===== src/rtl/icache.sv =====
// icache: direct-mapped, read-only instruction cache for the fetch stage.
// A hit returns the selected word combinationally in the same cycle. A miss
// stalls fetch, fetches one 128-bit line over a req/ready handshake, spends
// one fill cycle, then replays the lookup against whatever in_PC is then.
// Optional feature macro: ICACHE_PERF_CNT_EN adds saturating hit/miss counters.
module icache #(
    parameter int NUM_LINES = 4,
    parameter int LINE_BITS = 128
) (
    input  logic                 clk,
    input  logic                 reset,
    input  logic [31:0]          in_PC,
    input  logic                 in_req,
    input  logic                 in_invalidate,
    output logic [31:0]          out_instruction,
    output logic                 out_valid,
    output logic                 out_stall,
    output logic                 mem_req,
    output logic [31:0]          mem_addr,
    input  logic                 mem_ready,
    input  logic [LINE_BITS-1:0] mem_rdata
`ifdef ICACHE_PERF_CNT_EN
    ,
    output logic [31:0]          out_hit_count,
    output logic [31:0]          out_miss_count
`endif
);

    localparam int IW    = $clog2(NUM_LINES);
    localparam int TAG_W = 32 - 4 - IW;

    typedef enum logic [1:0] {
        IDLE = 2'd0,
        MISS = 2'd1,
        FILL = 2'd2
    } state_t;

    state_t state;
    state_t state_next;

    logic [NUM_LINES-1:0] valid;
    logic [TAG_W-1:0]     tag_mem  [NUM_LINES];
    logic [LINE_BITS-1:0] data_mem [NUM_LINES];

    logic [31:0]          miss_addr;

    logic [IW-1:0]        lookup_index;
    logic [TAG_W-1:0]     lookup_tag;
    logic [1:0]           lookup_word;
    logic                 lookup_hit;
    logic [LINE_BITS-1:0] lookup_line;

    logic [IW-1:0]        fill_index;
    logic [TAG_W-1:0]     fill_tag;
    logic                 fill_we;
    logic                 start_miss;

    // The byte offset within a word never matters for 32-bit fetch.
    logic unused_pc_bits;
    assign unused_pc_bits = ^in_PC[1:0];

    assign lookup_word  = in_PC[3:2];
    assign lookup_index = in_PC[4+IW-1:4];
    assign lookup_tag   = in_PC[31:4+IW];
    assign lookup_line  = data_mem[lookup_index];

    assign lookup_hit = in_req && valid[lookup_index] &&
                        (tag_mem[lookup_index] == lookup_tag) &&
                        (state == IDLE);

    assign fill_index = miss_addr[4+IW-1:4];
    assign fill_tag   = miss_addr[31:4+IW];
    assign fill_we    = (state == MISS) && mem_ready;

    // Word select from the indexed line; only meaningful when out_valid is high.
    always_comb begin
        out_instruction = lookup_line[31:0];
        case (lookup_word)
            2'd0:    out_instruction = lookup_line[31:0];
            2'd1:    out_instruction = lookup_line[63:32];
            2'd2:    out_instruction = lookup_line[95:64];
            default: out_instruction = lookup_line[127:96];
        endcase
    end

    // Controller state register.
    always_ff @(posedge clk) begin
        if (reset) begin
            state <= IDLE;
        end else begin
            state <= state_next;
        end
    end

    // Next-state and handshake/stall outputs; memory only sees the latched miss address.
    always_comb begin
        state_next = state;
        out_valid  = 1'b0;
        out_stall  = 1'b0;
        mem_req    = 1'b0;
        mem_addr   = '0;
        start_miss = 1'b0;
        case (state)
            IDLE: begin
                if (in_req) begin
                    if (lookup_hit) begin
                        out_valid = 1'b1;
                    end else begin
                        out_stall  = 1'b1;
                        start_miss = 1'b1;
                        state_next = MISS;
                    end
                end
            end
            MISS: begin
                out_stall = 1'b1;
                mem_req   = 1'b1;
                mem_addr  = miss_addr;
                if (mem_ready) begin
                    state_next = FILL;
                end
            end
            FILL: begin
                out_stall  = 1'b1;
                state_next = IDLE;
            end
            default: begin
                state_next = IDLE;
            end
        endcase
    end

    // Capture the line-aligned address of the missing PC so a redirect cannot disturb the fill.
    always_ff @(posedge clk) begin
        if (reset) begin
            miss_addr <= '0;
        end else if (start_miss) begin
            miss_addr <= {in_PC[31:4], 4'b0000};
        end
    end

    // Valid bits: invalidate clears all, but a same-edge fill still leaves its own line valid.
    always_ff @(posedge clk) begin
        if (reset) begin
            valid <= '0;
        end else begin
            if (in_invalidate) begin
                valid <= '0;
            end
            if (fill_we) begin
                valid[fill_index] <= 1'b1;
            end
        end
    end

    // Tag and data arrays are written only by a completed fill and need no reset.
    always_ff @(posedge clk) begin
        if (fill_we) begin
            tag_mem[fill_index]  <= fill_tag;
            data_mem[fill_index] <= mem_rdata;
        end
    end

`ifdef ICACHE_PERF_CNT_EN
    logic [31:0] hit_count;
    logic [31:0] miss_count;

    assign out_hit_count  = hit_count;
    assign out_miss_count = miss_count;

    // Saturating event counters; invalidate deliberately leaves them alone.
    always_ff @(posedge clk) begin
        if (reset) begin
            hit_count  <= '0;
            miss_count <= '0;
        end else begin
            if (lookup_hit && (hit_count != 32'hFFFF_FFFF)) begin
                hit_count <= hit_count + 32'd1;
            end
            if (start_miss && (miss_count != 32'hFFFF_FFFF)) begin
                miss_count <= miss_count + 32'd1;
            end
        end
    end
`endif

endmodule


===== config.mk =====
export PLATFORM = ihp-sg13g2
export DESIGN_NAME = icache
export DESIGN_NICKNAME = d
export VERILOG_FILES = /design/src/rtl/icache.sv
export SDC_FILE = /design/constraint.sdc
export NUM_CORES = 1
export LEC_CHECK = 0
export ABC_AREA = 1
export BUFFER_PORTS_ARGS = -buffer_cell sg13g2_buf_1
export CAP_MARGIN = 20
export CELL_PAD_IN_SITES_DETAIL_PLACEMENT = 1
export CELL_PAD_IN_SITES_GLOBAL_PLACEMENT = 2
export CORE_ASPECT_RATIO = 0.6
export CORE_MARGIN = 18
export CORE_UTILIZATION = 44
export CTS_BUF_LIST = sg13g2_buf_4 sg13g2_buf_8
export CTS_CLUSTER_DIAMETER = 200
export DETAILED_ROUTE_END_ITERATION = 7
export GPL_TIMING_DRIVEN = 0
export PLACE_DENSITY_LB_ADDON = 0.1
export SYNTH_ARGS = -nofsm -noshare
export SYNTH_HDL_FRONTEND = slang
export SYNTH_SLANG_ARGS = --single-unit

===== constraint.sdc =====
create_clock -name clk -period 3.3 [get_ports clk]
set_input_delay 0.165 -clock clk [delete_from_list [all_inputs] [get_ports clk]]
set_output_delay 0.165 -clock clk [all_outputs]
set_load 0.05 [all_outputs]

After elaboration in Yosys (flattened, before gate mapping)
Memory sizes are Yosys's and may differ from the RTL's.
Index checks and enable logic that the tools add are counted.
- output and inout bits: 67
- bits in writable memories: 616
- bits in read-only memories: 0
- flip-flop bits (word level): 34
- bits in latches: 0
- memories: 2
- bitwise logic cells: 1
- add/subtract/negate cells: 0
- shift operators: 0
- equal/unequal tests: 8
- mux-type cells: 23
- div/mod/pow operators: 0
- multipliers: 0
- $lt $le $gt $ge: 3
- reductions and logical operators: 9
- memories (memory ; depth ; bits a word ; rd ports ; clocked after Yosys merged registers in ; write ports ; RTL line ; RTL):
    data_mem ; 4 ; 128 ; 1 ; 0 ; 1 ; 43 ; logic [LINE_BITS-1:0] data_mem [NUM_LINES];
    tag_mem ; 4 ; 26 ; 1 ; 0 ; 1 ; 42 ; logic [TAG_W-1:0] tag_mem [NUM_LINES];
- operators by type and width (operator ; count):
    one-hot mux 32 bit (3 select lines) ; 1
    2-to-1 mux 32 bit ; 1
    equality test 26 bit ; 1
    2-to-1 mux 4 bit ; 3
    2-to-1 mux 1 bit ; 11
    < comparator 2 x 3 -> 1 bit (second input constant) ; 2
    2-to-1 mux 2 bit ; 3
    != test 2 bit (second input constant) ; 3
    logical AND 1 bit ; 5
    equality test 2 x 1 -> 1 bit (second input constant) ; 2
    equality test 2 bit (second input constant) ; 2
    logical NOT 2 bit ; 2
    bitwise OR 4 bit ; 1
    one-hot mux 2 bit (2 select lines) ; 1
    AND reduction 3 bit ; 1
    binary-select mux 1 bit (select 2 bit) ; 1
    demux 1 bit (select 2 bit) ; 1
    greater-or-equal comparator 2 x 1 -> 1 bit (second input constant) ; 1
    one-hot mux 1 bit (2 select lines) ; 1
    OR reduction 2 bit ; 1

Longest topological paths before layout
Gate-level depths: netlist of run 1.
- depth after elaboration: 8
- depth in mapped cells: 18
- depth with buffers taken out: 14

Least setup slack after synthesis of run 1
OpenSTA, ideal clock, no wires.
- kind: reg-to-reg
- start: reg state[0]
- end: mem data_mem[1][117]
- clock period less this slack: 1.765 ns
- path slack: 1.535 ns
- required time: 3.176 ns
- stages on the path, launching flop included: 12
- arrival time: 1.641 ns
- cell sequence: dfrbpq_1 -> inv_1 -> nor2_1 -> inv_2 -> nor2_1 -> inv_1 -> nor2b_1 -> buf_2 -> buf_4 -> buf_8 -> buf_4 -> a21oi_1
- cells in the longest elaborated chain, start to end: 4
- RTL lines (item ; RTL line ; RTL):
    start, declared ; 38 ; state_t state;
    start signal, assigned ; 91 ; state <= state_next;
    equality test 2 x 1 -> 1 bit ; 73 ; assign fill_we = (state == MISS) && mem_ready;
    logical AND 1 bit ; 73 ;
    2-to-1 mux 1 bit ; 158 ; if (fill_we) begin
    2-to-1 mux 1 bit (implied by the code) ; 160 ; data_mem[fill_index] <= mem_rdata;
    end, declared ; 43 ;
No other way between the ends.

Worst setup path in the final report of run 1
- start: in in_PC[4]
- end: out out_instruction[5]
- cells in the longest elaborated chain, start to end: 2
- RTL lines (item ; RTL line ; RTL):
    start, declared ; 12 ; input logic [31:0] in_PC,
    memory read (4 x 128 bit) ; -- ;
    one-hot mux 32 bit (3 select lines) ; 78 ; case (lookup_word)
    end, declared ; 15 ; output logic [31:0] out_instruction,
No other way between the ends.

==> impl_metrics.toml, run 1 <==
[global_route]
grt_busiest_layer = "Metal3"
grt_max_degree = 17
antenna_found_initial = 2
grt_util_metal4_pct = 0.438
use_metal3_pct = 30.4
grt_use_total_pct = 15.3
first_global_vias = 31100
metal2_usage_pct = 30.1
grt_overflow = 0
grt_pass1_wl_mm = 271

[timing]
rsz0062_at_grt = "no"
max_slew_margin_pct = 77.8
layout_setup_ws_ps = 158
skew_ps = 14.4
tightest_slew_ps = 557
drv_fanout = 1
fmax_mhz = 318
hold_ws_ps = 49.4
min_period_ps = 3140
setup_viol_count_final = 0
hold_viol = 0
slew_viol_final = 0
finalCritPeriodShare_pct = 95.2

[clock_tree]
cts_setup_buffers = 0
cts_tree = "done"
clockBufferDepth = 3
clock_latency_ps = 400
numCtsBuffers = 99
cts.sinks = 650
clockRootBuffer = "buf_8"
h-tree-depth = 4
path_clk_slew_ps = 40

[final_layout]
regArea_um2 = 31800
area_delta_synth_final_pct = 21.5
utilization_pct = 53.9
multi_input_area_um2 = 21700
nets = 5261
n_fill_cell = 9159
layout_common_cells = "dfrbpq_1 (650), tiehi (650), buf_1 (626)"
drive_above_1_share_pct = 6.62
finalNonFillerCells = 5110

[logic_synthesis]
synth_area_um2 = 58100
yosysSeqAreaShare_pct = 54.8
ys_warn_count = 1
syn_area_per_cell_um2 = 15.4
yosysUniqueCellTypes = 34
ys_ff_latch = 650
synth_ff_type = "dfrbpq_1"
postSynthCellCount = 3769

[worst_setup_path]
path_common_cell = "buf_1"
cp_top_family = "buffers and inverters"
max_stage_delay_ps = 360
crit_fanout = 8
end_kind = "output port"
crit_path_top_delay_cell = "buf_1"
crit_chain = "buf_16 -> inv_16 -> buf_16 -> buf_1 -> buf_16 -> buf_1 -> buf_2 -> buf_1 -> buf_1 -> buf_1 -> nand2b_1 -> nand3_1 -> a21oi_1 -> or4_1 -> buf_1"
start_kind = "input port"
arrival_ps = 2980
crit_type = "input port to output port"
critical_path_required_ps = 3130
crit_buf_inv = 11

[placed_design]
pre_cts_slack_ps = -311
dp.cells = 4904
gp_congestion = 0.484
dpl.hpwl_mm = 159
port_buffers = 223

[power_and_ir_drop]
p_per_area_nw_per_um2 = 320
power.leakage_nw = 3640
vdd_drop_max_mv = 5.98
p_total_mw = 22.6

[drt]
initialDrtViolationCount = 1449
wl_per_cell_um = 38.0
metal2_length_mm = 84.2
via_per_inst = 5.71
drcViolationCount = 0
drtPass1Iterations = 5
final_antenna_net_count = 0
wl_metal4_mm = 4.12
dr_wl_metal3_mm = 105
drt_wl_total_mm = 194
vias = 29200

[outcome]
status = "complete, but fails checks"
violations = "max-fanout violations"

[floorplanning]
num_io_pins = 232
start_util_pct = 44.3
tapcell.inserted = 0
die_area_um2 = 160000
rows = 74
fp.dieW_um = 505
dieHeight_um = 317
core_um2 = 131000

[run]
max_cap_violations = 0

[hold_path]
min_path_type = "input port to flip-flop"
## synth_stat cells (3+ instances only)
cell type,count,area share (%)
dfrbpq_1,650,55
a21oi_1,581,9.1
nand2_1,489,6.1
o21ai_1,441,6.9
nor2_1,375,4.7
inv_1,324,3.0
nand2b_1,262,4.1
nand3_1,220,3.4
buf_1,154,1.9
buf_2,91,1.4
nand2_2,57,1.1
or4_1,32,0.80
nor2b_1,21,0.33
buf_8,17,0.69
buf_4,9,0.22
nor2b_2,9,0.20
buf_16,7,0.55
nor2_2,5,0.094
xnor2_1,5,0.12
nand4_1,4,0.075
nor4_1,3,0.056
## routing by layer
| layer | up-vias | part of all wire (%) |
|---|---|---|
| Metal1 | 14800 | - |
| Metal2 | 13800 | 43 |
| Metal3 | 513 | 54 |
| Metal4 | 30 | 2.1 |
| Metal5 | - | 0.47 |
## power by group
part	total, mW	internal [mW]	switching (mW)
combinational	3.51	1.45	2.06
clock	4.72	2.52	2.20
sequential	14.4	13.6	0.740
## final timing paths
kind | start | end | slack, ps | depth (start not counted)
min | mem_rdata[40] | data_mem[1][40] | 50 | 3
max | in_PC[4] | out_instruction[5] | 160 | 15
min reg2reg | data_mem[0][84] | data_mem[0][84] | 290 | 2
max reg2reg | state[0] | data_mem[3][121] | 890 | 14
## cells by family (layout without fill, tap and decap cells)
kind of cell    Yosys count  in the layout  share of synthesized area, %
compound gates         1026           1026                          16.1
xor+xnor                  5              5                         0.125
buf+inv                 605           1293                          7.94
flops                   650            650                          54.8
other cells               2            655                        0.0250
simple gates           1481           1481                          21.0
## worst min-delay path: stages
cell and delay, ps:
buf_1 50, inv_1 110, a21oi_1 90
## through the flow
step                setup TNS, ps  cell area, um2
CTS                             0           70400
finish                          0           70600
global route                    0           70600
detailed placement          -1280           66300
global placement                0           64400
floorplan                       0           62800
## state kept, by name (all words and copies together) (netlist names)
register   cells
miss_addr     28
tag_mem      104
valid          4
state          2
data_mem     512
## layout make-up
| type | instances | share of cell area, % |
|---|---|---|
| Antenna cell | 1 | 0.00771 |
| Clock buffer | 113 | 3.78 |
| Buffer | 278 | 3.96 |
| Multi-Input combinational cell | 2512 | 30.7 |
| Tie cell | 654 | 6.72 |
| Sequential cell | 650 | 45.1 |
| Clock inverter | 1 | 0.0257 |
| Timing Repair Buffer | 574 | 7.10 |
| Inverter | 327 | 2.57 |
## what timing repair did
action                     CTS  global route
hold endpoints to repair   307            10
hold buffers                85             6
cloned                       0             0
pin swaps                    0             1
gates resized for setup     11            13
setup endpoints to repair   10            23
(Power assumes the default switching activity.)
==> run 2: changes to the inputs <==
--- a/config.mk
+++ b/config.mk
@@ -20,2 +20,3 @@
 export PLACE_DENSITY_LB_ADDON = 0.1
+export REMOVE_ABC_BUFFERS = 1
 export SYNTH_ARGS = -nofsm -noshare
--- a/constraint.sdc
+++ b/constraint.sdc
@@ -3,2 +3,2 @@
 set_output_delay 0.165 -clock clk [all_outputs]
-set_load 0.05 [all_outputs]
+set_load 0.02 [all_outputs]
==> run 2 against run 1 <==
Against the previous run:
- largest cell class unchanged
- highest routed layer is now Metal4
- the flow still finishes with violations (max-fanout violations)
- power is 2.4% lower
- maximum frequency is 2.5% higher
- critical path depth is 10 higher
- die area stayed put
- worst hold slack better by 0.65 ps
- register-to-register slack worse by 310 ps
- global-route usage is 4.1 points lower
- sequential cell count stayed put
- first-iteration DRC count is 30% lower
- design area is 2.2% lower
- critical endpoint is now out_stall
- utilization is 1.2 points lower
==> impl_metrics.toml, run 2 (synthesis gave the netlist of run 1 again) <==
[outcome]
status = "complete, but fails checks"
violations = "max-fanout violations"

[worst_setup_path]
rrSetupSlack_ps = 580
crit_path_top_delay_cell = "buf_4"
arrival_ps = 2900
critical_path_required_ps = 3130
crit_fanout = 8
reg2regPathDepth = 14
crit_type = "input port to output port"
max_stage_delay_ps = 190
r2r_start = "state[0]"
rr_endpoint = "data_mem[1][72]"
path_common_cell = "buf_2"
startpoint = "in_PC[4]"
end_kind = "output port"
start_kind = "input port"
crit_end = "out_stall"

[drt]
wl_metal4_mm = 1.90
drcViolationCount = 0
metal2_length_mm = 74.0
initialDrtViolationCount = 1019
vias = 27500
dr_wl_metal3_mm = 65.8
drt_wl_total_mm = 142
via_per_inst = 5.50
final_antenna_net_count = 0
wl_per_cell_um = 28.4
drtPass1Iterations = 5

[clock_tree]
cts_setup_buffers = 0
path_clk_slew_ps = 30
clockRootBuffer = "buf_8"
clockBufferDepth = 3
cts.sinks = 650
numCtsBuffers = 99
cts_tree = "done"
h-tree-depth = 4
clock_latency_ps = 380

[timing]
tightest_slew_ps = 470
rsz0062_at_grt = "no"
drv_fanout = 1
slew_viol_final = 0
hold_viol = 0
fmax_mhz = 326
hold_ws_ps = 50.1
max_slew_margin_pct = 81.2
min_period_ps = 3060
layout_setup_ws_ps = 236
skew_ps = 12.2
tns_ps = 0
finalCritPeriodShare_pct = 92.9
setup_viol_count_final = 0

[hold_path]
min_path_type = "input port to flip-flop"

[floorplanning]
start_util_pct = 44.3
fp.dieW_um = 505
die_area_um2 = 160000
dieHeight_um = 317
rows = 74
num_io_pins = 232
core_um2 = 131000
tapcell.inserted = 0

[final_layout]
diodes = 0
reg.largest.list = "data_mem (512), tag_mem (104), miss_addr (28)"
drive_above_1_share_pct = 4.38
utilization_pct = 52.7
n_fill_cell = 9163
largest_reg_flops = 512
top_register = "data_mem"
final_area_um2 = 69000
layout_common_cells = "dfrbpq_1 (650), tiehi (650), buf_1 (616)"
nets = 5149
area_delta_synth_final_pct = 18.8

[placed_design]
dpl.hpwl_mm = 108
gp_congestion = 0.475
placedInstanceArea_um2 = 64700
port_buffers = 225
pre_cts_slack_ps = -1080

[run]
max_cap_violations = 0

[power_and_ir_drop]
power.leakage_nw = 3730
p_per_area_nw_per_um2 = 319
vdd_drop_max_mv = 8.74

[global_route]
grt_max_degree = 17
antenna_found_initial = 0
grt_use_total_pct = 11.3
first_global_vias = 29700
grt_pass1_wl_mm = 215
grt_overflow = 0
-- run 2: cell count changes in the layout (fill, tap and decap cells not counted) --
cell / delta
a21oi_1: +13
buf_4: -6
buf_8: -16
buf_2: -77
buf_16: -7
a21oi_2: -13
buf_1: -10
dlygate4sd3_1: +4
antennanp: -1
-- run 2: cell type report --
type	instances	area [um2]	share of cell area, %
Clock buffer	113	2670	3.86
Tie cell	654	4750	6.88
Inverter	327	1820	2.63
Clock inverter	1	18.1	0.0263
Timing Repair Buffer	740	6320	9.15
Sequential cell	650	31800	46.1
Multi-Input combinational cell	2512	21600	31.3
-- run 2: how the worst min path moves through the flow --
stage | start | endpoint | slack, ps | depth (start not counted)
after floorplan | reset | state[0] | 220 | 1
after global placement | data_mem[0][17] | data_mem[0][17] | 280 | 2
after detailed placement | data_mem[0][37] | data_mem[0][37] | 280 | 2
after CTS | mem_rdata[100] | data_mem[3][100] | 0.6 | 3
after global routing | mem_rdata[53] | data_mem[1][53] | 0.09 | 3
final | mem_rdata[100] | data_mem[3][100] | 50 | 3
-- run 2: per-stage QoR --
stage	instances	total power, mW
after global placement	4368	17.6
final	4997	22.0
after CTS	4997	22.1
after floorplan	4143	16.6
after detailed placement	4788	17.4
after global routing	4997	23.0
-- run 2: report_power, final --
| group | switching [mW] | internal [mW] | total, mW |
|---|---|---|---|
| Combinational | 1.69 | 1.40 | 3.09 |
| Clock | 2.12 | 2.52 | 4.64 |
| Sequential | 0.683 | 13.6 | 14.3 |
| Total | 4.49 | 17.5 | 22.0 |
-- run 2: layer usage --
layer   GRT usage [%]  up-vias  share of wire, %
Metal5              0        -                 0
Metal4              0        0               1.3
Metal3           19.2      240                46
Metal2           26.6    12700                52
Metal1              -    14600                 -
-- run 2: timing repair --
action,CTS,global route
hold buffers,95,0
pin swaps,0,0
gates resized for setup,16,18
endpoints found under the hold margin,345,0
endpoints found under the setup margin,31,9
-- run 2: worst max-delay path, delay by kind of cell --
kind,cells,cell delay [ps]
simple gates,12,920
buf+inv,13,1810
==> run 3: changes to the inputs <==
Settings changed: ABC_AREA 1 to not set, CORE_MARGIN 18 to 24, CORE_UTILIZATION 44 to 47.
Clock period 3.3 ns to 3 ns, I/O delays scaled along.
==> run 3 against run 2 <==
Against the previous run:
- the run still ends with max-fanout violations unresolved
- non-clock buffer count is 145 lower
- setup slack improved by 24 ps
- via count decreased by 31%
- critical path type unchanged
- largest power group unchanged
==> impl_metrics.toml, run 3 <==
[worst_setup_path]
start_kind = "input port"
crit_fanout = 8
rr_endpoint = "data_mem[1][90]"
reg2regPathDepth = 10
r2r_start = "state[0]"
end_kind = "output port"
arrival_ps = 2590
rrSetupSlack_ps = 530
critical_path_required_ps = 2850
crit_type = "input port to output port"

[logic_synthesis]
synthTopCellsByArea = "dfrbpq_1 (57%), mux2_1 (21%), mux4_1 (12%), buf_1 (1.2%), buf_2 (1.1%)"
postSynthCellCount = 1980
yosysSeqAreaShare_pct = 57.4
ys_ff_latch = 650
synth_ff_type = "dfrbpq_1"
synth_area_um2 = 55500
synth_top_area_share_pct = 57.4
synth_top_cell_by_area = "dfrbpq_1"
yosys-top-cells-count = "dfrbpq_1 (650), mux2_1 (638), mux4_1 (177), buf_1 (91), buf_2 (70)"
yosysUniqueCellTypes = 34
syn_area_per_cell_um2 = 28.0
yosysMostFrequentCell = "dfrbpq_1"
ys_warn_count = 1

[final_layout]
drive_above_1_share_pct = 4.19
reg.largest.list = "data_mem (512), tag_mem (104), miss_addr (28)"
final_area_um2 = 66400
area_delta_synth_final_pct = 19.7
diodes = 0
largest_reg_flops = 512
n_fill_cell = 6562
layout_common_cells = "dfrbpq_1 (650), tiehi (650), mux2_1 (638)"
nets = 3305
finalNonFillerCells = 3153
top_register = "data_mem"

[hold_path]
hold_depth = 2
whs_endpoint = "data_mem[1][119]"
min_path_type = "input port to flip-flop"
min_from = "mem_rdata[119]"

[drt]
drtPass1Iterations = 4
vias = 18900
drcViolationCount = 0
wl_per_cell_um = 37.4
final_antenna_net_count = 0
initialDrtViolationCount = 751
via_per_inst = 5.99
drt_wl_total_mm = 118

[power_and_ir_drop]
p_per_area_nw_per_um2 = 377
vdd_drop_max_mv = 5.42
power.leakage_nw = 3250

[global_route]
antenna_found_initial = 2
first_global_vias = 21500
grt_use_total_pct = 9.77
grt_overflow = 0
grt_max_degree = 17
grt_pass1_wl_mm = 174

[clock_tree]
clockRootBuffer = "buf_8"
cts.sinks = 650
path_clk_slew_ps = 30
clockBufferDepth = 3
h-tree-depth = 4
clock_latency_ps = 380
cts_tree = "done"
numCtsBuffers = 99

[outcome]
violations = "max-fanout violations"
status = "complete, but fails checks"

[timing]
rsz0062_at_grt = "no"
tightest_slew_ps = 599
min_period_ps = 2740
finalCritPeriodShare_pct = 91.3
drv_fanout = 1
setup_viol_count_final = 0
skew_ps = 17.1
slew_viol_final = 0
hold_viol = 0
fmax_mhz = 365
max_slew_margin_pct = 76.1

[placed_design]
dpl.hpwl_mm = 89.1
port_buffers = 225
gp_congestion = 0.490
dp.cells = 2908
placedInstanceArea_um2 = 61500

[floorplanning]
core_um2 = 116000
tapcell.inserted = 0
die_area_um2 = 154000
start_util_pct = 48.0
num_io_pins = 232
fp.dieW_um = 491
dieHeight_um = 314
rows = 69

[run]
max_cap_violations = 0
## run 3: changes by cell type after synthesis, sizes merged, moves of 90 or more
cell	previous run	this run
mux2	0	639
nor2	380	19
nand2	546	7
nand3	220	34
a21oi	582	7
o21ai	441	37
nand2b	262	5
mux4	0	177
buf	278	188
inv	327	13
## run 3: how the worst max path moves through the flow
stage / start / end / cells past startpoint / slack (ps)
finish: in_PC[5] / out_stall / 16 / 260
global route: in_PC[5] / out_stall / 16 / 8
CTS: in_PC[5] / out_stall / 15 / 20
detailed placement: in_PC[4] / miss_addr[24] / 14 / -550
global placement: state[0] / data_mem[2][40] / 4 / -12900
floorplan: state[0] / data_mem[0][0] / 4 / -6110
## run 3: where the power goes
part | internal, mW | switching, mW
logic | 2.33 | 1.31
registers | 15.4 | 0.954
clock network | 2.77 | 2.25
total | 20.5 | 4.51
## run 3: cell type report
cell class / instances / area, um2 / area share (%)
multi-input combinational: 1127 / 21500 / 32.4
timing repair buffer: 595 / 5540 / 8.34
tie: 654 / 4750 / 7.15
inverter: 13 / 72.6 / 0.109
sequential: 650 / 31800 / 48.0
clock buffer: 113 / 2670 / 4.02
clock inverter: 1 / 18.1 / 0.0273
## run 3: cell families (layout without fill, tap and decap cells)
logic type,count (synthesis),in the layout,synth area share (%)
mux,816,816,33.1
flops,650,650,57.4
simple gates,213,213,3.76
buf+inv,201,722,3.78
compound gates,76,76,1.35
xor+xnor,22,22,0.576
other cells,2,654,0.0262
## run 3: layer usage
metal	vias up	global-route usage, %	routed length (um)
Metal5	-	0	34
Metal4	3	0.0380	1180
Metal3	185	16.4	54100
Metal2	8905	23.3	62500
Metal1	9787	-	-
## run 3: per-stage QoR
step | power [mW] | hold WS, ps | util (%) | setup slack (ps) | setup TNS [ps]
finish | 25.0 | 57.2 | 57.4 | 260 | 0
global route | 25.9 | 6.89 | 57.4 | 7.81 | 0
CTS | 25.1 | 7.78 | 57.4 | 16.3 | 0
detailed placement | 20.0 | 309 | 53.2 | -545 | -10050
global placement | 20.9 | 300 | 51.7 | -12900 | -6823820
floorplan | 19.1 | 206 | - | -6110 | -2980730
## run 3: worst max-delay path, stage by stage
cell	delay, ps
buf_1	150
buf_4	190
buf_1	160
buf_2	180
buf_2	200
mux2_1	230
a22oi_1	100
nand3_1	110
o21ai_1	60
buf_2	120
nand4_1	150
buf_1	160
buf_1	230
nor3_2	140
o21ai_1	110
buf_1	140
## run 3: what timing repair did
action	in CTS	in global routing
hold endpoints to repair	513	0
pin swaps	0	1
cloned	0	0
setup buffers	0	2
hold buffers	129	0
setup endpoints to repair	9	1
gates resized for setup	10	5
